The PDK used here is IHP SG13G2 with a modified .lib file: the timing, capacitance and power values were changed, while the .lef, .gds and wire RC files are unchanged. All results below are for the modified .lib, and differ from what the original PDK gives.

[config.mk]
export PLATFORM = ihp-sg13g2
export DESIGN_NAME = nco_iq_sequencer
export DESIGN_NICKNAME = d
export VERILOG_FILES = /design/src/rtl/nco_iq_sequencer.sv
export SDC_FILE = /design/constraint.sdc
export NUM_CORES = 1
export LEC_CHECK = 0
export ABC_AREA = 0
export BUFFER_PORTS_ARGS = -buffer_cell sg13g2_buf_2
export CAP_MARGIN = 5
export CORE_ASPECT_RATIO = 1.25
export CORE_MARGIN = 20
export CORE_UTILIZATION = 62
export DETAILED_ROUTE_END_ITERATION = 10
export LIB_FILES = /design/modified/sg13g2_stdcell_typ_1p20V_25C.lib
export PLACE_DENSITY = 0.95
export SETUP_SLACK_MARGIN = 0.2
export SLEW_MARGIN = 30
export SYNTH_ARGS = -nofsm -noshare
export SYNTH_HDL_FRONTEND = slang
export SYNTH_SLANG_ARGS = --single-unit
[constraint.sdc]
create_clock -name clk -period 3.4 [get_ports clk]
set_input_delay 0.85 -clock clk [delete_from_list [all_inputs] [get_ports clk]]
set_output_delay 0.85 -clock clk [all_outputs]
set_load 0.02 [all_outputs]
[src/rtl/nco_iq_sequencer.sv]
// NCO controller: owns phase/FCW and time-multiplexes one SineLut to produce
// a cosine (I) / sine (Q) pair per phase step on a valid/ready interface.
module nco_iq_sequencer #(
    parameter int unsigned PHASE_BITS  = 32,
    parameter int unsigned ADDR_BITS   = 10,
    parameter int unsigned DW          = 16,
    parameter int unsigned LUT_LATENCY = 1
) (
    input  logic                         clk,
    input  logic                         rst,
    input  logic                         en_i,
    input  logic        [PHASE_BITS-1:0] fcw_i,
    input  logic                         fcw_load_i,
    input  logic                         phase_clr_i,
    output logic        [ADDR_BITS-1:0]  lut_addr_o,
    input  logic signed [DW-1:0]         lut_sample_i,
    output logic signed [DW-1:0]         i_o,
    output logic signed [DW-1:0]         q_o,
    output logic                         valid_o,
    input  logic                         ready_i,
    output logic                         busy_o
);

    localparam int unsigned CNT_W = (LUT_LATENCY < 2) ? 1 : $clog2(LUT_LATENCY + 1);
    localparam logic [CNT_W-1:0]     LAT_LAST = CNT_W'(LUT_LATENCY);
    localparam logic [CNT_W-1:0]     LAT_I    = CNT_W'(LUT_LATENCY - 1);
    localparam logic [ADDR_BITS-1:0] QUARTER  = ADDR_BITS'(2 ** (ADDR_BITS - 2));

    typedef enum logic [2:0] {
        S_IDLE      = 3'd0,
        S_ISSUE_COS = 3'd1,
        S_ISSUE_SIN = 3'd2,
        S_WAIT      = 3'd3,
        S_HOLD      = 3'd4
    } state_e;

    state_e                state_q;
    state_e                state_d;
    logic [PHASE_BITS-1:0] phase_q;
    logic [PHASE_BITS-1:0] fcw_q;
    logic [ADDR_BITS-1:0]  sin_addr_q;
    logic [CNT_W-1:0]      lat_cnt_q;
    logic [ADDR_BITS-1:0]  base;
    logic [ADDR_BITS-1:0]  cos_addr;

    logic issue_cos_c;
    logic issue_sin_c;
    logic cap_i_c;
    logic cap_q_c;
    logic cnt_inc_c;
    logic advance_c;
    logic valid_d;
    logic busy_d;

    assign base     = phase_q[PHASE_BITS-1 -: ADDR_BITS];
    assign cos_addr = base + QUARTER;

    // State register
    always_ff @(posedge clk or negedge rst) begin
        if (!rst) begin
            state_q <= S_IDLE;
        end else begin
            state_q <= state_d;
        end
    end

    // Next-state logic
    always_comb begin
        state_d = state_q;
        case (state_q)
            S_IDLE:      if (en_i) state_d = S_ISSUE_COS;
            S_ISSUE_COS: state_d = S_ISSUE_SIN;
            S_ISSUE_SIN: state_d = S_WAIT;
            S_WAIT:      if (lat_cnt_q == LAT_LAST) state_d = S_HOLD;
            S_HOLD:      if (ready_i) state_d = en_i ? S_ISSUE_COS : S_IDLE;
            default:     state_d = S_IDLE;
        endcase
    end

    // Control strobes; i/q capture points are counted from each address issue
    always_comb begin
        issue_cos_c = 1'b0;
        issue_sin_c = 1'b0;
        cap_i_c     = 1'b0;
        cap_q_c     = 1'b0;
        cnt_inc_c   = 1'b0;
        advance_c   = 1'b0;
        valid_d     = valid_o;
        busy_d      = (state_d == S_ISSUE_COS) || (state_d == S_ISSUE_SIN) ||
                      (state_d == S_WAIT);
        case (state_q)
            S_ISSUE_COS: issue_cos_c = 1'b1;
            S_ISSUE_SIN: begin
                issue_sin_c = 1'b1;
                if (LUT_LATENCY == 1) cap_i_c = 1'b1;
            end
            S_WAIT: begin
                if ((LUT_LATENCY > 1) && (lat_cnt_q == LAT_I)) cap_i_c = 1'b1;
                if (lat_cnt_q == LAT_LAST) begin
                    cap_q_c = 1'b1;
                    valid_d = 1'b1;
                end else begin
                    cnt_inc_c = 1'b1;
                end
            end
            S_HOLD: begin
                if (ready_i) begin
                    advance_c = 1'b1;
                    valid_d   = 1'b0;
                end
            end
            default: ;
        endcase
    end

    // Datapath; sine address is latched with the cosine so a mid-pair clear cannot split the pair
    always_ff @(posedge clk or negedge rst) begin
        if (!rst) begin
            phase_q    <= '0;
            fcw_q      <= '0;
            sin_addr_q <= '0;
            lat_cnt_q  <= '0;
            lut_addr_o <= '0;
            i_o        <= '0;
            q_o        <= '0;
            valid_o    <= 1'b0;
            busy_o     <= 1'b0;
        end else begin
            if (fcw_load_i) fcw_q <= fcw_i;
            if (phase_clr_i) begin
                phase_q <= '0;
            end else if (advance_c) begin
                phase_q <= phase_q + fcw_q;
            end
            if (issue_cos_c) begin
                lut_addr_o <= cos_addr;
                sin_addr_q <= base;
            end
            if (issue_sin_c) begin
                lut_addr_o <= sin_addr_q;
                lat_cnt_q  <= CNT_W'(1);
            end else if (cnt_inc_c) begin
                lat_cnt_q  <= lat_cnt_q + CNT_W'(1);
            end
            if (cap_i_c) i_o <= lut_sample_i;
            if (cap_q_c) q_o <= lut_sample_i;
            valid_o <= valid_d;
            busy_o  <= busy_d;
        end
    end

endmodule

[ihp-sg13g2_excerpts/config.mk]
# From ihp-sg13g2/config.mk (excerpt)
# A value set with ?= is a default, which the design's own settings replace.
export DONT_USE_CELLS += \
sg13g2_lgcp_1 \
sg13g2_sighold \
sg13g2_slgcp_1 \
sg13g2_dfrbp_2
export IO_PLACER_V ?= Metal2
export IO_PLACER_H ?= Metal3
export MIN_ROUTING_LAYER    ?= Metal2
export MAX_ROUTING_LAYER    ?= Metal5
[ihp-sg13g2_excerpts/tech.lef]
# From ihp-sg13g2/lef/sg13g2_tech.lef (excerpt)
LAYER Metal2
  TYPE ROUTING ;
  DIRECTION VERTICAL ;
  PITCH 0.48 ;
  WIDTH 0.20 ;
END Metal2
LAYER Metal3
  TYPE ROUTING ;
  DIRECTION HORIZONTAL ;
  PITCH 0.42 ;
  WIDTH 0.20 ;
END Metal3
LAYER Metal4
  TYPE ROUTING ;
  DIRECTION VERTICAL ;
  PITCH 0.48 ;
  WIDTH 0.20 ;
END Metal4
LAYER Metal5
  TYPE ROUTING ;
  DIRECTION HORIZONTAL ;
  PITCH 0.42 ;
  WIDTH 0.20 ;
END Metal5
# From ihp-sg13g2/lef/sg13g2_stdcell.lef (excerpt)
SITE CoreSite
  CLASS CORE ;
  SIZE 0.48 BY 3.78 ;
END CoreSite
[ihp-sg13g2_excerpts/setRC.tcl]
# From ihp-sg13g2/setRC.tcl (excerpt)
# Resistance in kohm and capacitance in pF, per um of wire. Final timing uses extracted values instead.
set_layer_rc -layer Metal2 -resistance 2.53519E-03 -capacitance 1.69121E-04
set_layer_rc -layer Metal3 -resistance 1.54329E-03 -capacitance 1.82832E-04
set_layer_rc -layer Metal4 -resistance 6.31424E-04 -capacitance 1.66454E-04
set_layer_rc -layer Metal5 -resistance 6.84051E-04 -capacitance 8.57431E-05
set_wire_rc -signal -resistance 2.07259E-03 -capacitance 1.73072E-04
set_wire_rc -clock -resistance 2.48603E-03 -capacitance 1.44812E-04
[ihp-sg13g2_excerpts/modified/cells.lib]
/* modified .lib (not the original values) */
/* An excerpt, not the whole library; the values are the modified ones that the flow read. Cells:
   for some kinds of gate, the type with the most total area after synthesis (run 1). Some cells of
   the worst setup path after synthesis (run 1) are included. Some of that path's arcs have their
   delay table, with only the index points near the path's slews and loads. Where several tables fit
   an arc's edges, the slowest sets its delay; tables that set no delay on this path are left out.
   The other tables are samples, cut to their first index points. Other cells, attributes and tables
   are omitted. */
/* /design/modified/sg13g2_stdcell_typ_1p20V_25C.lib (modified) */
library (sg13g2_stdcell_typ_1p20V_25C) {
  delay_model : table_lookup;
  capacitive_load_unit (1,pf);
  leakage_power_unit : "1pW";
  time_unit : "1ns";
  voltage_unit : "1V";
  nom_voltage : 1.2;
  power_lut_template (POWER_7x7ds1) {
    variable_1 : input_transition_time;
    variable_2 : total_output_net_capacitance;
  }
  lu_table_template (TIMING_DELAY_7x7ds1) {
    variable_1 : input_net_transition;
    variable_2 : total_output_net_capacitance;
  }
  power_lut_template (passive_POWER_7x1ds1) {
    variable_1 : input_transition_time;
  }
  cell (sg13g2_a21oi_1) {
    area : 9.072;
    cell_leakage_power : 141.951;
    pin (Y) {
      direction : "output";
      function : "!((A1*A2)+B1)";
    }
    pin (A1) {
      direction : "input";
      capacitance : 0.00268239;
    }
    pin (A2) {
      direction : "input";
      capacitance : 0.00271405;
    }
    pin (B1) {
      direction : "input";
      capacitance : 0.00256168;
    }
  }
  cell (sg13g2_a21oi_2) {
    area : 14.5152;
    pin (Y) {
      direction : "output";
      function : "!((A1*A2)+B1)";
      timing () {
        related_pin : "A1";
        timing_sense : negative_unate;
        timing_type : combinational;
        cell_rise (TIMING_DELAY_7x7ds1) {
          index_1 ("0.0186, 0.0966");
          index_2 ("0.001, 0.0468, 0.078");
          values ( \
            "0.0350051, 0.146386, 0.220582", \
            "0.0551843, 0.172932, 0.247505" \
          );
        }
      }
    }
    pin (A1) {
      direction : "input";
      capacitance : 0.00517361;
    }
    pin (A2) {
      direction : "input";
      capacitance : 0.00541145;
    }
    pin (B1) {
      direction : "input";
      capacitance : 0.0050197;
    }
  }
  cell (sg13g2_and3_1) {
    area : 12.7008;
    cell_leakage_power : 255.192;
    pin (X) {
      direction : "output";
      function : "(A*B*C)";
      timing () {
        related_pin : "B";
        timing_sense : positive_unate;
        timing_type : combinational;
        cell_rise (TIMING_DELAY_7x7ds1) {
          index_1 ("0.0966, 0.174, 0.3294");
          index_2 ("0.001, 0.0234");
          values ( \
            "0.155737, 0.247163", \
            "0.183067, 0.276491", \
            "0.223832, 0.32099" \
          );
        }
      }
    }
    pin (A) {
      direction : "input";
      capacitance : 0.00243429;
    }
    pin (B) {
      direction : "input";
      capacitance : 0.00241383;
    }
    pin (C) {
      direction : "input";
      capacitance : 0.00242158;
    }
  }
  cell (sg13g2_buf_16) {
    area : 45.36;
    pin (X) {
      direction : "output";
      function : "A";
      timing () {
        related_pin : "A";
        timing_sense : positive_unate;
        timing_type : combinational;
        cell_rise (TIMING_DELAY_7x7ds1) {
          index_1 ("0.0186, 0.0966");
          index_2 ("0.001, 0.3744");
          values ( \
            "0.0598875, 0.139038", \
            "0.100163, 0.18059" \
          );
        }
      }
    }
    pin (A) {
      direction : "input";
      capacitance : 0.0146629;
    }
  }
  cell (sg13g2_buf_8) {
    area : 23.5872;
    cell_leakage_power : 928.205;
    pin (X) {
      direction : "output";
      function : "A";
    }
    pin (A) {
      direction : "input";
      capacitance : 0.00736657;
    }
  }
  cell (sg13g2_dfrbpq_1) {
    area : 48.9888;
    cell_leakage_power : 954.665;
    pin (Q) {
      direction : "output";
      function : "IQ";
      timing () {
        related_pin : "CLK";
        timing_sense : non_unate;
        timing_type : rising_edge;
        cell_rise (TIMING_DELAY_7x7ds1) {
          index_1 ("0.0186, 0.0966, 0.174");
          index_2 ("0.001, 0.0234, 0.039");
          values ( \
            "0.137555, 0.194969, 0.233087", \
            "0.170617, 0.228538, 0.266758", \
            "0.193206, 0.25102, 0.28923" \
          );
        }
      }
    }
    pin (CLK) {
      direction : "input";
      capacitance : 0.00202187;
      internal_power () {
        rise_power (passive_POWER_7x1ds1) {
          index_1 ("0.0186, 0.0966, 0.174");
          values ( \
            "0.0149132, 0.0143917, 0.0144273" \
          );
        }
      }
    }
    pin (D) {
      direction : "input";
      capacitance : 0.00103632;
    }
    pin (RESET_B) {
      direction : "input";
      capacitance : 0.00371326;
    }
    ff (IQ,IQN) {
      clear : "RESET_B'";
      clocked_on : "CLK";
      next_state : "D";
    }
  }
  cell (sg13g2_inv_1) {
    area : 5.4432;
    cell_leakage_power : 119.706;
    pin (Y) {
      direction : "output";
      function : "!(A)";
      timing () {
        related_pin : "A";
        timing_sense : negative_unate;
        timing_type : combinational;
        cell_rise (TIMING_DELAY_7x7ds1) {
          index_1 ("0.0186, 0.0966, 0.174");
          index_2 ("0.001, 0.0234");
          values ( \
            "0.0224155, 0.0925376", \
            "0.0434184, 0.138843", \
            "0.0539106, 0.175523" \
          );
        }
      }
    }
    pin (A) {
      direction : "input";
      capacitance : 0.00220794;
    }
  }
  cell (sg13g2_mux2_1) {
    area : 18.144;
    cell_leakage_power : 399.069;
    pin (X) {
      direction : "output";
      function : "(!S*A0)+(S*A1)";
      timing () {
        related_pin : "S";
        timing_sense : negative_unate;
        timing_type : combinational;
        when : "(A0 * !A1)";
        cell_rise (TIMING_DELAY_7x7ds1) {
          index_1 ("0.0186, 0.0966");
          index_2 ("0.001, 0.0234");
          values ( \
            "0.142141, 0.227309", \
            "0.183101, 0.268397" \
          );
        }
      }
      internal_power () {
        related_pin : "S";
        rise_power (POWER_7x7ds1) {
          index_1 ("0.0186, 0.0966");
          index_2 ("0.001, 0.0234");
          values ( \
            "0.0137059, 0.0142806", \
            "0.013568, 0.0141136" \
          );
        }
      }
    }
    pin (A0) {
      direction : "input";
      capacitance : 0.00233566;
    }
    pin (A1) {
      direction : "input";
      capacitance : 0.00242307;
    }
    pin (S) {
      direction : "input";
      capacitance : 0.00424226;
    }
  }
  cell (sg13g2_nand2_1) {
    area : 7.2576;
    cell_leakage_power : 93.4324;
    pin (Y) {
      direction : "output";
      function : "!(A*B)";
    }
    pin (A) {
      direction : "input";
      capacitance : 0.00282821;
    }
    pin (B) {
      direction : "input";
      capacitance : 0.00291856;
    }
  }
  cell (sg13g2_nand3_1) {
    area : 9.072;
    pin (Y) {
      direction : "output";
      function : "!(A*B*C)";
      timing () {
        related_pin : "C";
        timing_sense : negative_unate;
        timing_type : combinational;
        cell_fall (TIMING_DELAY_7x7ds1) {
          index_1 ("0.0186, 0.0966");
          index_2 ("0.001, 0.0234");
          values ( \
            "0.0491499, 0.165561", \
            "0.0712879, 0.192436" \
          );
        }
      }
    }
    pin (A) {
      direction : "input";
      capacitance : 0.00282217;
    }
    pin (B) {
      direction : "input";
      capacitance : 0.0029493;
    }
    pin (C) {
      direction : "input";
      capacitance : 0.00291959;
    }
  }
  cell (sg13g2_nor2_1) {
    area : 7.2576;
    cell_leakage_power : 141.799;
    pin (Y) {
      direction : "output";
      function : "!(A+B)";
      internal_power () {
        related_pin : "B";
        rise_power (POWER_7x7ds1) {
          index_1 ("0.0186, 0.0966, 0.174");
          index_2 ("0.001, 0.0234, 0.039");
          values ( \
            "0.00309172, 0.00367, 0.00367347", \
            "0.00297626, 0.00331942, 0.00336858", \
            "0.00318954, 0.0032888, 0.00331515" \
          );
        }
      }
    }
    pin (A) {
      direction : "input";
      capacitance : 0.00243254;
    }
    pin (B) {
      direction : "input";
      capacitance : 0.00233525;
    }
  }
  cell (sg13g2_nor3_2) {
    area : 16.3296;
    pin (Y) {
      direction : "output";
      function : "!(A+B+C)";
      timing () {
        related_pin : "A";
        timing_sense : negative_unate;
        timing_type : combinational;
        cell_rise (TIMING_DELAY_7x7ds1) {
          index_1 ("0.0186, 0.0966");
          index_2 ("0.001, 0.0468, 0.078");
          values ( \
            "0.0551581, 0.216865, 0.325345", \
            "0.0749634, 0.238478, 0.34735" \
          );
        }
      }
    }
    pin (A) {
      direction : "input";
      capacitance : 0.00460775;
    }
    pin (B) {
      direction : "input";
      capacitance : 0.00460144;
    }
    pin (C) {
      direction : "input";
      capacitance : 0.00445748;
    }
  }
  cell (sg13g2_o21ai_1) {
    area : 9.072;
    cell_leakage_power : 187.427;
    pin (Y) {
      direction : "output";
      function : "!((A1+A2)*B1)";
      timing () {
        related_pin : "A1";
        timing_sense : negative_unate;
        timing_type : combinational;
        cell_rise (TIMING_DELAY_7x7ds1) {
          index_1 ("0.0186, 0.0966");
          index_2 ("0.001, 0.0234");
          values ( \
            "0.0594889, 0.199028", \
            "0.08486, 0.227868" \
          );
        }
      }
    }
    pin (A1) {
      direction : "input";
      capacitance : 0.00323669;
    }
    pin (A2) {
      direction : "input";
      capacitance : 0.00320698;
    }
    pin (B1) {
      direction : "input";
      capacitance : 0.00308124;
    }
  }
  cell (sg13g2_or2_1) {
    area : 9.072;
    cell_leakage_power : 203.364;
    pin (X) {
      direction : "output";
      function : "(A+B)";
      timing () {
        related_pin : "A";
        timing_sense : positive_unate;
        timing_type : combinational;
        cell_rise (TIMING_DELAY_7x7ds1) {
          index_1 ("0.0186, 0.0966, 0.174");
          index_2 ("0.001, 0.0234");
          values ( \
            "0.047348, 0.102766", \
            "0.0785655, 0.134424", \
            "0.0986975, 0.155286" \
          );
        }
      }
    }
    pin (A) {
      direction : "input";
      capacitance : 0.00212313;
    }
    pin (B) {
      direction : "input";
      capacitance : 0.00197552;
    }
  }
  cell (sg13g2_xnor2_1) {
    area : 14.5152;
    cell_leakage_power : 253.197;
    pin (Y) {
      direction : "output";
      function : "!(A^B)";
      timing () {
        related_pin : "A";
        timing_sense : non_unate;
        timing_type : combinational;
        cell_rise (TIMING_DELAY_7x7ds1) {
          index_1 ("0.0186, 0.0966, 0.174");
          index_2 ("0.001, 0.0234, 0.039");
          values ( \
            "0.0571159, 0.195736, 0.290164", \
            "0.0860347, 0.229512, 0.324323", \
            "0.104, 0.258685, 0.354315" \
          );
        }
      }
    }
    pin (A) {
      direction : "input";
      capacitance : 0.00466609;
    }
    pin (B) {
      direction : "input";
      capacitance : 0.0042233;
    }
  }
}
Results with the modified .lib:
======== Word level (Yosys, flattened, before mapping) ========
Cells that the tools add are included.
cells by class
  $add $sub $neg .......................... 3
  equal/unequal tests ..................... 9
  multiplexer cells ....................... 22
  reduce and logical (&&, ||, !) cells .... 8
operator list
  cell                                                             count
  32-bit 2-to-1 mux                                                2
  32-bit adder                                                     1
  10-bit 2-to-1 mux                                                2
  3-bit case mux with 5 select lines                               1
  1-bit 2-to-1 mux                                                 13
  3-bit by 2-bit == test with 1-bit output, second input constant  4
  10-bit by 9-bit adder with 10-bit output, second input constant  1
  3-bit 2-to-1 mux                                                 3
  2-bit nonzero test                                               4
  3-bit by 1-bit == test with 1-bit output, second input constant  2
  2-bit != test, second input constant                             2
  3-bit == test, second input constant                             1
  3-bit logical NOT                                                1
  3-bit AND reduction                                              1
  1-bit logical OR                                                 2
  1-bit case mux with 2 select lines                               1
  1-bit adder, second input constant                               1
word-level totals
  flip-flop bits (word level) ............. 122
  input port bits ......................... 54
  output and inout bits ................... 44

======== Logic depth before layout (Yosys ltp) ========
Gate-level depths: netlist (run 1).
  word-level depth ........................ 6
  depth in mapped cells ................... 14
  mapped depth without buffers ............ 12

======== Least setup slack after synthesis (run 1) ========
OpenSTA, ideal clock, no wires.
  path kind ............................... register to register
  start point ............................. register fcw_q[0]
  end point ............................... register phase_q[31]
  data arrival time ....................... 1.608 ns
  setup slack ............................. 1.687 ns
  stages on the path, launching flop included .. 14
  cells stage by stage .................... dfrbpq_1 > buf_16 > and3_1 > a221oi_1 > o21ai_1 > and3_1 > nor2_2 > a21oi_2 > nand3_1 > a221oi_1 > nor4_1 > nor3_2 > mux2_1 > mux2_1
between the ends
  longest elaborated chain between the ends .. 3
RTL lines
  item                      line  source
  start: declaration        40    logic [PHASE_BITS-1:0] fcw_q;
  start signal: assignment  129   if (fcw_load_i) fcw_q <= fcw_i;
  32-bit adder              133   phase_q <= phase_q + fcw_q;
  32-bit 2-to-1 mux         132   end else if (advance_c) begin
  32-bit 2-to-1 mux         130   if (phase_clr_i) begin
  end signal: assignment    133
  end: declaration          39    logic [PHASE_BITS-1:0] phase_q;
Every way passes these cells. The select of a mux whose other input is x is not followed.
A chain may end at the register's enable or synchronous reset.

======== Worst setup path in the final report (run 1) ========
  start point ............................. register phase_q[0]
  end point ............................... register phase_q[31]
between the ends
  longest elaborated chain between the ends .. 3
RTL lines
  item               line
  32-bit adder       133
  32-bit 2-to-1 mux  132
  32-bit 2-to-1 mux  130
Every way passes these cells. The select of a mux whose other input is x is not followed.

======== The excerpt's cells in the synthesized netlist (run 1) ========
instances and area
  cell              count  area of all instances (um^2)
  dfrbpq_1          122    5976.6
  mux2_1            70     1270.1
  nor2_1            74     537.1
  xnor2_1           33     479.0
  o21ai_1           42     381.0
  nand2_1           45     326.6
  buf_8             10     235.9
  a21oi_1           24     217.7
  nand3_1           20     181.4
  or2_1             13     117.9
  and3_1            9      114.3
  inv_1             19     103.4
  buf_16            1      45.4
  nor3_2            1      16.3
  a21oi_2           1      14.5
  other types (19)  167    1817.5
  total             651    11834.8

======== Worst setup path after synthesis (run 1), arc by arc ========
OpenSTA, ideal clock, no wires.
start of the path
  path kind ............................... register to register
  clock arrival at the launching flip-flop .. 0.0000 ns
arcs
  cell      timing arc  edges       input transition (ns)  fanout  output load (pF)  arc delay (ns)
  dfrbpq_1  CLK->Q      rise->rise  0.0000                 1       0.0149            0.1652
  buf_16    A->X        rise->rise  0.0621                 9       0.0255            0.0876
  and3_1    C->X        rise->rise  0.0240                 2       0.0052            0.1431
  a221oi_1  C1->Y       rise->fall  0.0488                 2       0.0063            0.0402
  o21ai_1   A1->Y       fall->rise  0.0706                 4       0.0110            0.1398
  and3_1    B->X        rise->rise  0.1299                 2       0.0070            0.1922
  nor2_2    B->Y        rise->fall  0.0587                 2       0.0076            0.0323
  a21oi_2   A1->Y       fall->rise  0.0246                 3       0.0085            0.0550
  nand3_1   C->Y        rise->fall  0.0519                 2       0.0054            0.0817
  a221oi_1  A1->Y       fall->rise  0.0626                 4       0.0105            0.1710
  nor4_1    C->Y        rise->fall  0.1633                 1       0.0047            0.0694
  nor3_2    A->Y        fall->rise  0.0444                 1       0.0043            0.0733
  mux2_1    S->X        rise->fall  0.0530                 1       0.0042            0.2002
  mux2_1    S->X        fall->rise  0.0474                 1       0.0010            0.1574
at the end point
  data arrival time ....................... 1.6083 ns
  required time ........................... 3.2951 ns
  setup slack ............................. 1.6868 ns

Results with the modified .lib:
==> results.cfg, run 1 <==
[sta]
drv_fanout = 1
final_max_slew_viol_count = 0
clock_skew_ns = 0.00745
slew_headroom_pct = 88.1
finalCritPeriodShare_pct = 59.0
tns_ns = 0
fin_crit_ns = 2.01
tightest_slew_ns = 0.298
hold_violations = 0
rsz0062_at_grt = no
finalSetupViolCount = 0
fmax_ghz = 0.498

[clock_network]
clk_pin_slew_ns = 0.02
insertion_delay_ns = 0.37
postCtsHoldBufs = 0
cts_max_level = 5
cts_buffers = 49
clkSinkCount = 122
cts_tree = done
cts_setup_buffers = 0
cts.repair.resized = 0
clock_path_buffers = 3
cts-root-buf = buf_8

[pwr]
powerDensity_mw_per_mm2 = 531
p_leak_nw = 652
peakVddDrop_mv = 7.15

[worst_setup_path]
reg2reg_from = phase_q[0]
r2r_slack_ns = 1.39
start_kind = flop
criticalPathCategory = flop to flop
worstPathMaxFanout = 8
cp-end-kind = flop
r2r_end = phase_q[31]
arrival_ns = 2.27
required_ns = 3.66
r2r_cells = 12

[floorplanning]
ios = 98
chipWidth_um = 164
coreArea_mm2 = 0.0187
core.rowCount = 40
dieHeight_um = 194
taps = 0
start_util_pct = 63.5
dieArea_mm2 = 0.0318

[grt]
grt-ovfl-total = 0
use_metal3_pct = 13.1
grt_use_metal4_pct = 0.348
grt_pass1_vias = 5107
grt_pass1_wl_um = 36000
use_metal2_pct = 27.6
grt_usage_pct = 9.88
busiest_layer = Metal2
antenna_found_initial = 0
grt_max_degree = 17

[hold_path]
worstHoldStart = lut_addr_o[6]
min_path_cells = 2
holdPathEnd = lut_addr_o[6]
min_path_type = flop to flop

[placement]
portBuffers = 97
dpl.hpwl_um = 16500
placedCellCount = 737
place.gp.congestion = 0.548
post_dp_cell_area_mm2 = 0.0124

[yosys]
ys_seq_area_share_pct = 50.5
avgSynthCellArea_um2 = 18.2
syn_inst = 651
ys_ff_latch = 122
yosysTopAreaCell = dfrbpq_1
synthFlopType = dfrbpq_1
synth_top_area_share_pct = 50.5
synth_nets = 705
synth.distinct_cells = 34
synth.most_common_cell = dfrbpq_1
synth_commonest_cells = dfrbpq_1, nor2_1, mux2_1, nand2_1, o21ai_1
netlist_top_cells_area = dfrbpq_1, mux2_1, nor2_1
synth_area_mm2 = 0.0118
ys.warnings.count = 1

[detailed_routing]
firstDrtPassIters = 4
drt-metal2-wl_um = 13100
dr_wl_metal4_um = 1460
dr_wl_metal3_um = 8840
wl_um = 23400
avgViaCountPerCell = 6.66
via_count = 5273
initialDrtViolationCount = 390
avgRoutedWirePerCell_um = 29.5
drcViolationCount = 0
ant_nets = 0

[final_layout]
nNetsFinal = 842
design_area_mm2 = 0.0139
drive_gt1_share_pct = 19.6
final_cell_count_no_fill = 792
synthToLayoutAreaGrowth_pct = 17.5
antenna_cells = 0
fillCellCount = 698

[status]
status = finished, violations left
violations = fanout limit

[flow_run]
drv_cap = 0
## worst max path at each step
| stage | slack [ns] | endpoint | from |
|---|---|---|---|
| 2_1_floorplan | 1.69 | phase_q[31] | fcw_q[0] |
| 3_3_place_gp | 1.44 | phase_q[19] | ready_i |
| 3_5_place_dp | 1.39 | phase_q[17] | ready_i |
| 4_1_cts | 1.43 | phase_q[31] | phase_q[0] |
| 5_1_grt | 1.31 | phase_q[31] | phase_q[0] |
| 6_report | 1.39 | phase_q[31] | phase_q[0] |
## critical path, stage by stage, from the launching register on
cell and delay (ns):
dfrbpq_1 0.23, and3_1 0.20, a221oi_1 0.05, o21ai_1 0.21, and3_1 0.22, nor2_2 0.04
a21oi_2 0.07, nand3_1 0.11, a221oi_1 0.22, nor4_1 0.08, nor3_2 0.09, mux2_1 0.21
mux2_1 0.17
## power by group
group,switching [mW],internal [mW]
Clock,0.472,2.37
Sequential,0.151,3.19
Combinational,0.492,0.705
Total,1.12,6.27
## cell families after synthesis
family	share of synthesized area, %
simple gates	16.6
mux	10.9
compound gates	9.32
xor+xnor	6.01
buf+inv	6.65
flops	50.5
## final cells by class
type                            count  area (um^2)  area share (%)
Sequential cell                   122         5980            43.0
Clock inverter                      6         32.7           0.235
Inverter                           19          103           0.744
Multi-Input combinational cell    453         5070            36.5
Timing Repair Buffer              143         1210            8.73
Clock buffer                       49         1500            10.8
## layout by cell type, fill, tap and decap left out, drive strengths merged, types with 8 or more instances in the layout
| cell type | instances |
|---|---|
| a21o | 16 |
| a21oi | 25 |
| a221oi | 10 |
| a22oi | 13 |
| and2 | 11 |
| and3 | 9 |
| buf | 192 |
| dfrbpq | 122 |
| inv | 25 |
| mux2 | 71 |
| nand2 | 45 |
| nand2b | 8 |
| nand3 | 20 |
| nor2 | 75 |
| nor3 | 12 |
| o21ai | 42 |
| or2 | 16 |
| or3 | 10 |
| xnor2 | 33 |
| xor2 | 16 |
## sequential cells by signal, summed over array words and instances, names as in the netlist
signal	cells
lut_addr_o	10
fcw_q	32
lat_cnt_q	1
q_o	16
busy_o	1
phase_q	32
state_q	3
i_o	16
sin_addr_q	10
valid_o	1
## metal layers
layer   vias up  share of wire [%]
Metal2     2440                 56
Metal4        2                6.3
Metal5        -              0.038
Metal1     2595                  -
Metal3      236                 38
## metrics by stage
step	total power, mW	util, %	worst slack (ns)	hold WS (ns)
floorplan	4.13	-	1.69	0.233
global placement	4.47	66.3	1.44	0.237
detailed placement	4.53	66.3	1.39	0.236
CTS	7.40	74.5	1.43	0.245
global route	7.57	74.5	1.31	0.249
finish	7.38	74.5	1.39	0.245
Power figures use the tool's default switching activity.
==> inputs of run 2 (changes only) <==
--- a/config.mk
+++ b/config.mk
@@ -5,15 +5,15 @@
 export SDC_FILE = /design/constraint.sdc
 export NUM_CORES = 1
 export LEC_CHECK = 0
-export ABC_AREA = 0
+export ABC_AREA = 1
 export BUFFER_PORTS_ARGS = -buffer_cell sg13g2_buf_2
 export CAP_MARGIN = 5
 export CORE_ASPECT_RATIO = 1.25
 export CORE_MARGIN = 20
-export CORE_UTILIZATION = 62
+export CORE_UTILIZATION = 52
 export DETAILED_ROUTE_END_ITERATION = 10
 export LIB_FILES = /design/modified/sg13g2_stdcell_typ_1p20V_25C.lib
-export PLACE_DENSITY = 0.95
+export PLACE_DENSITY = 0.87
 export SETUP_SLACK_MARGIN = 0.2
 export SLEW_MARGIN = 30
 export SYNTH_ARGS = -nofsm -noshare
==> constraint.sdc (replaced) <==
create_clock -name clk -period 1.8 [get_ports clk]
set_input_delay 0.45 -clock clk [delete_from_list [all_inputs] [get_ports clk]]
set_output_delay 0.45 -clock clk [all_outputs]
set_load 0.02 [all_outputs]
Results with the modified .lib:
==> results.cfg, run 2 <==
[yosys]
yosysTopAreaCell = dfrbpq_1
ys_seq_area_share_pct = 53.5
synth_commonest_cells = dfrbpq_1, nor2_1, inv_1, nand2_1, o21ai_1
synth_nets = 794
syn_inst = 740
avgSynthCellArea_um2 = 15.1
ys.warnings.count = 1
synth_top_area_share_pct = 53.5
synth.distinct_cells = 27
netlist_top_cells_area = dfrbpq_1, nor2_1, o21ai_1
synth_area_mm2 = 0.0112
ys_ff_latch = 122
synthFlopType = dfrbpq_1
synth.most_common_cell = dfrbpq_1

[clock_network]
postCtsHoldBufs = 0
insertion_delay_ns = 0.38
cts_tree = done
cts-root-buf = buf_8
clkSinkCount = 122
cts_buffers = 49
clk_pin_slew_ns = 0.03
cts_max_level = 5
clock_path_buffers = 3

[detailed_routing]
initialDrtViolationCount = 317
drcViolationCount = 0
via_count = 5942
avgRoutedWirePerCell_um = 23.9
avgViaCountPerCell = 5.83
ant_nets = 0
drt-metal2-wl_um = 12900
dr_wl_metal4_um = 1730
wl_um = 24300
dr_wl_metal3_um = 9720
firstDrtPassIters = 5

[sta]
fin_crit_ns = 2.11
slew_headroom_pct = 84.8
drv_fanout = 1
final_max_slew_viol_count = 0
hold_violations = 0
tns_ns = -2.04
clock_skew_ns = 0.0108
timing.hold.ws_ns = 0.228
fmax_ghz = 0.475
finalSetupViolCount = 15
layout_setup_ws_ns = -0.306
tightest_slew_ns = 0.380
rsz0062_at_grt = yes
finalCritPeriodShare_pct = 117

[grt]
grt_pass1_wl_um = 35600
grt_max_degree = 17
grt_pass1_vias = 5519
antenna_found_initial = 0
grt_usage_pct = 8.87
grt-ovfl-total = 0

[floorplanning]
dieHeight_um = 204
ios = 98
coreArea_mm2 = 0.0207
start_util_pct = 53.9
taps = 0
dieArea_mm2 = 0.0349
core.rowCount = 42
chipWidth_um = 171

[hold_path]
worstHoldStart = fcw_i[26]
min_path_cells = 3
min_path_type = primary input to flop
holdPathEnd = fcw_q[26]

[worst_setup_path]
setup.worst_path.start = fcw_q[0]
r2r_end = fcw_q[0]
criticalPathCategory = flop to flop
cp-end-kind = flop
arrival_ns = 2.36
reg2reg_from = fcw_q[0]
start_kind = flop
required_ns = 2.05
worstPathMaxFanout = 2
r2r_slack_ns = -0.31
r2r_cells = 25

[pwr]
p_leak_nw = 773
peakVddDrop_mv = 19.6
power.total_mw = 13.6
powerDensity_mw_per_mm2 = 918

[placement]
place.gp.congestion = 0.509
dpl.hpwl_um = 15200
placedCellCount = 872
place_worst_setup_slack_ns = -0.0321
portBuffers = 97

[final_layout]
nNetsFinal = 1070
top_regs = fcw_q (32), phase_q (32)
drive_gt1_share_pct = 23.7
antenna_cells = 0
fillCellCount = 872
synthToLayoutAreaGrowth_pct = 32.4
mostFrequentLayoutCells = buf_1, dfrbpq_1, inv_1
mostFrequentLayoutCell = buf_1
final_cell_count_no_fill = 1020

[flow_run]
drv_cap = 0

[status]
status = finished, violations left
violations = fanout limit, setup timing
-- run 2: cell types whose count changed after synthesis, moves of 12 or more --
cell,change
or2_1,-13
nand2_1,+38
nor2_1,+44
nor2b_2,+22
inv_1,+95
xnor2_1,-31
o21ai_1,+41
xor2_1,-14
a21oi_1,+37
nor3_2,+12
a21o_1,-12
mux2_1,-57
-- run 2: routing by layer --
layer | GRT usage, % | vias up | part of all wire (%)
Metal1 | - | 3016 | -
Metal2 | 23.4 | 2660 | 53
Metal3 | 12.7 | 266 | 40
Metal4 | 0.514 | 0 | 7.1
Metal5 | 0 | - | 0
-- run 2: power by group --
group	switching [mW]	internal, mW	total, mW
sequential	0.184	5.95	6.14
clock	0.887	4.47	5.36
combinational	1.05	1.03	2.08
total	2.12	11.5	13.6
-- run 2: area by class of cell --
class	instances	area (um^2)	share of cell area, %
timing repair buffer	249	2180	14.8
sequential	122	5980	40.4
clock buffer	49	1500	10.2
multi-input combinational	472	4380	29.6
clock inverter	6	32.7	0.221
inverter	122	709	4.80
-- run 2: kinds of logic (layout without fill, tap and decap cells) --
group	count (synthesis)	after routing	share of synthesized area, %
xor gates and xnor gates	4	4	0.519
and+or+nand+nor	304	304	23.7
muxes	13	13	2.11
AOI/OAI and AO/OA	151	151	12.5
buffers and inverters	146	426	7.76
DFF	122	122	53.5
-- run 2: what timing repair did --
action                                  4_1_cts  5_1_grt
pin swaps                                    15        8
endpoints found under the setup margin       10       18
resized for setup                            14       30
setup buffers                                68       25
-- run 2: worst max-delay path, stage by stage, from the launching register on --
cell	delay, ns
dfrbpq_2	0.18
inv_4	0.03
buf_1	0.06
buf_1	0.07
buf_1	0.08
buf_1	0.07
buf_1	0.07
buf_1	0.07
buf_1	0.06
buf_1	0.07
buf_1	0.08
buf_1	0.08
buf_1	0.07
buf_1	0.07
buf_1	0.07
buf_1	0.07
buf_1	0.08
buf_1	0.09
buf_1	0.08
buf_1	0.08
buf_1	0.08
buf_1	0.07
buf_1	0.07
buf_1	0.07
buf_2	0.08
o21ai_1	0.09
-- run 2: metrics by stage --
step | area (um^2) | utilization, %
floorplan | 11200 | -
global placement | 12300 | 59.4
detailed placement | 12300 | 59.4
CTS | 14400 | 69.4
global route | 14800 | 71.4
finish | 14800 | 71.4
-- run 2: how the worst max path moves through the flow --
stage             endpoint  slack (ns)  cells after the start
3_3_place_gp   phase_q[31]        0.05                     33
3_5_place_dp   phase_q[30]       -0.03                     35
4_1_cts        phase_q[28]      -0.005                     34
2_1_floorplan  phase_q[31]        0.16                     34
5_1_grt           fcw_q[0]       -0.48                     25
6_report          fcw_q[0]       -0.31                     25
==> inputs of run 3 (changes only) <==
--- a/config.mk
+++ b/config.mk
@@ -8,12 +8,14 @@
 export ABC_AREA = 1
 export BUFFER_PORTS_ARGS = -buffer_cell sg13g2_buf_2
 export CAP_MARGIN = 5
+export CELL_PAD_IN_SITES_DETAIL_PLACEMENT = 2
+export CELL_PAD_IN_SITES_GLOBAL_PLACEMENT = 2
 export CORE_ASPECT_RATIO = 1.25
 export CORE_MARGIN = 20
-export CORE_UTILIZATION = 52
+export CORE_UTILIZATION = 33
 export DETAILED_ROUTE_END_ITERATION = 10
 export LIB_FILES = /design/modified/sg13g2_stdcell_typ_1p20V_25C.lib
-export PLACE_DENSITY = 0.87
+export PLACE_DENSITY = 0.86
 export SETUP_SLACK_MARGIN = 0.2
 export SLEW_MARGIN = 30
 export SYNTH_ARGS = -nofsm -noshare
Results with the modified .lib:
==> results.cfg, run 3 (synthesis gave the netlist of run 2 again) <==
[worst_setup_path]
arrival_ns = 2.57
required_ns = 2.04
start_kind = flop
cp-end-kind = flop
worstPathMaxFanout = 4
criticalPathCategory = flop to flop

[floorplanning]
dieHeight_um = 246
coreArea_mm2 = 0.0329
core.rowCount = 53
ios = 98
dieArea_mm2 = 0.0503
taps = 0
chipWidth_um = 205
start_util_pct = 34.0

[final_layout]
fillCellCount = 2164
synthToLayoutAreaGrowth_pct = 37.2
nNetsFinal = 1129
mostFrequentLayoutCells = buf_1, buf_2, dfrbpq_1
drive_gt1_share_pct = 26.0
top_regs = fcw_q (32), phase_q (32)
mostFrequentLayoutCell = buf_1
antenna_cells = 0
design_area_mm2 = 0.0153

[detailed_routing]
via_count = 6343
firstDrtPassIters = 4
avgRoutedWirePerCell_um = 32.7
ant_nets = 0
initialDrtViolationCount = 346
wl_um = 35400
avgViaCountPerCell = 5.87
drcViolationCount = 0

[sta]
drv_fanout = 1
finalCritPeriodShare_pct = 129
layout_setup_ws_ns = -0.529
rsz0062_at_grt = yes
hold_violations = 0
fmax_ghz = 0.429
clock_skew_ns = 0.0161
tightest_slew_ns = 0.409
finalSetupViolCount = 19
slew_headroom_pct = 83.7
tns_ns = -6.72
final_max_slew_viol_count = 0
fin_crit_ns = 2.33

[placement]
post_dp_cell_area_mm2 = 0.0123
place.gp.congestion = 0.522
dpl.hpwl_um = 19000
portBuffers = 97

[clock_network]
clk_pin_slew_ns = 0.03
cts_tree = done
insertion_delay_ns = 0.38
cts_buffers = 49
clock_path_buffers = 3
cts-root-buf = buf_8
clkSinkCount = 122
cts_max_level = 5

[status]
violations = fanout limit, setup timing
status = finished, violations left

[pwr]
powerDensity_mw_per_mm2 = 907
p_leak_nw = 1800
peakVddDrop_mv = 17.5

[grt]
grt_pass1_wl_um = 50100
use_metal3_pct = 11.7
busiest_layer = Metal2
antenna_found_initial = 0
grt_use_metal4_pct = 0.528
grt-ovfl-total = 0
grt_usage_pct = 8.80
grt_max_degree = 17
use_metal2_pct = 24.4
grt_pass1_vias = 6575

[flow_run]
drv_cap = 0

[hold_path]
min_path_type = primary input to flop
==> run 3: repair_timing <==
action                                  CTS  global route
pin swaps                                16            23
hold buffers                              0             0
setup buffers                           121            31
resized for setup                        18            65
endpoints found under the setup margin   11            22
==> run 3: power by group <==
group / internal, mW / switching (mW) / total, mW
Sequential: 5.95 / 0.213 / 6.16
Clock: 4.49 / 0.998 / 5.49
Combinational: 1.09 / 1.16 / 2.25
==> run 3: routing by layer <==
metal	part of all wire, %	wire (um)
Metal2	58	20600
Metal4	5.5	1960
Metal3	36	12700
Metal5	0.031	11
==> run 3: path summary, 6_finish.rpt <==
check                           start             to  slack [ns]  cells past startpoint
max reg2reg                phase_q[2]     phase_q[2]       -0.53                     27
min                         fcw_i[10]      fcw_q[10]        0.22                      3
max in group asynchronous         rst  lut_addr_o[8]        0.92                      3
min reg2reg                 lat_cnt_q      lat_cnt_q        0.24                      1
max                        phase_q[2]     phase_q[2]       -0.53                     27
min in group asynchronous         rst    phase_q[20]        0.33                      1
==> run 3: cell type report <==
type / count / area, um^2 / share of cell area (%)
timing repair buffer: 308 / 2720 / 17.7
clock buffer: 50 / 1510 / 9.85
sequential: 122 / 5980 / 39.0
multi-input combinational: 472 / 4390 / 28.6
clock inverter: 6 / 32.7 / 0.213
inverter: 122 / 700 / 4.57
==> run 3: per-stage QoR <==
step	power, mW	setup slack [ns]	hold WS (ns)	util, %	instances
floorplan	7.22	0.163	0.217	-	740
global placement	8.02	0.0452	0.229	37.5	872
detailed placement	8.11	-0.0548	0.232	37.5	872
CTS	13.7	-0.0372	0.208	45.0	1049
global route	14.3	-0.670	0.178	46.6	1080
finish	13.9	-0.529	0.221	46.6	1080
==> run 3: worst max-delay path: stages, from the launching register on <==
cell and delay [ns]:
dfrbpq_2 0.19, inv_4 0.04, nor2_2 0.04, nor2_2 0.06
buf_1 0.07, buf_1 0.08, buf_1 0.08, buf_1 0.07
buf_1 0.08, buf_2 0.10, buf_8 0.08, buf_8 0.07
buf_8 0.07, buf_1 0.07, buf_2 0.09, buf_2 0.07
buf_2 0.07, buf_2 0.08, buf_2 0.08, buf_1 0.07
buf_1 0.07, buf_1 0.07, buf_1 0.07, buf_1 0.07
buf_2 0.08, nand2b_1 0.06, nand3b_1 0.10, o21ai_1 0.10
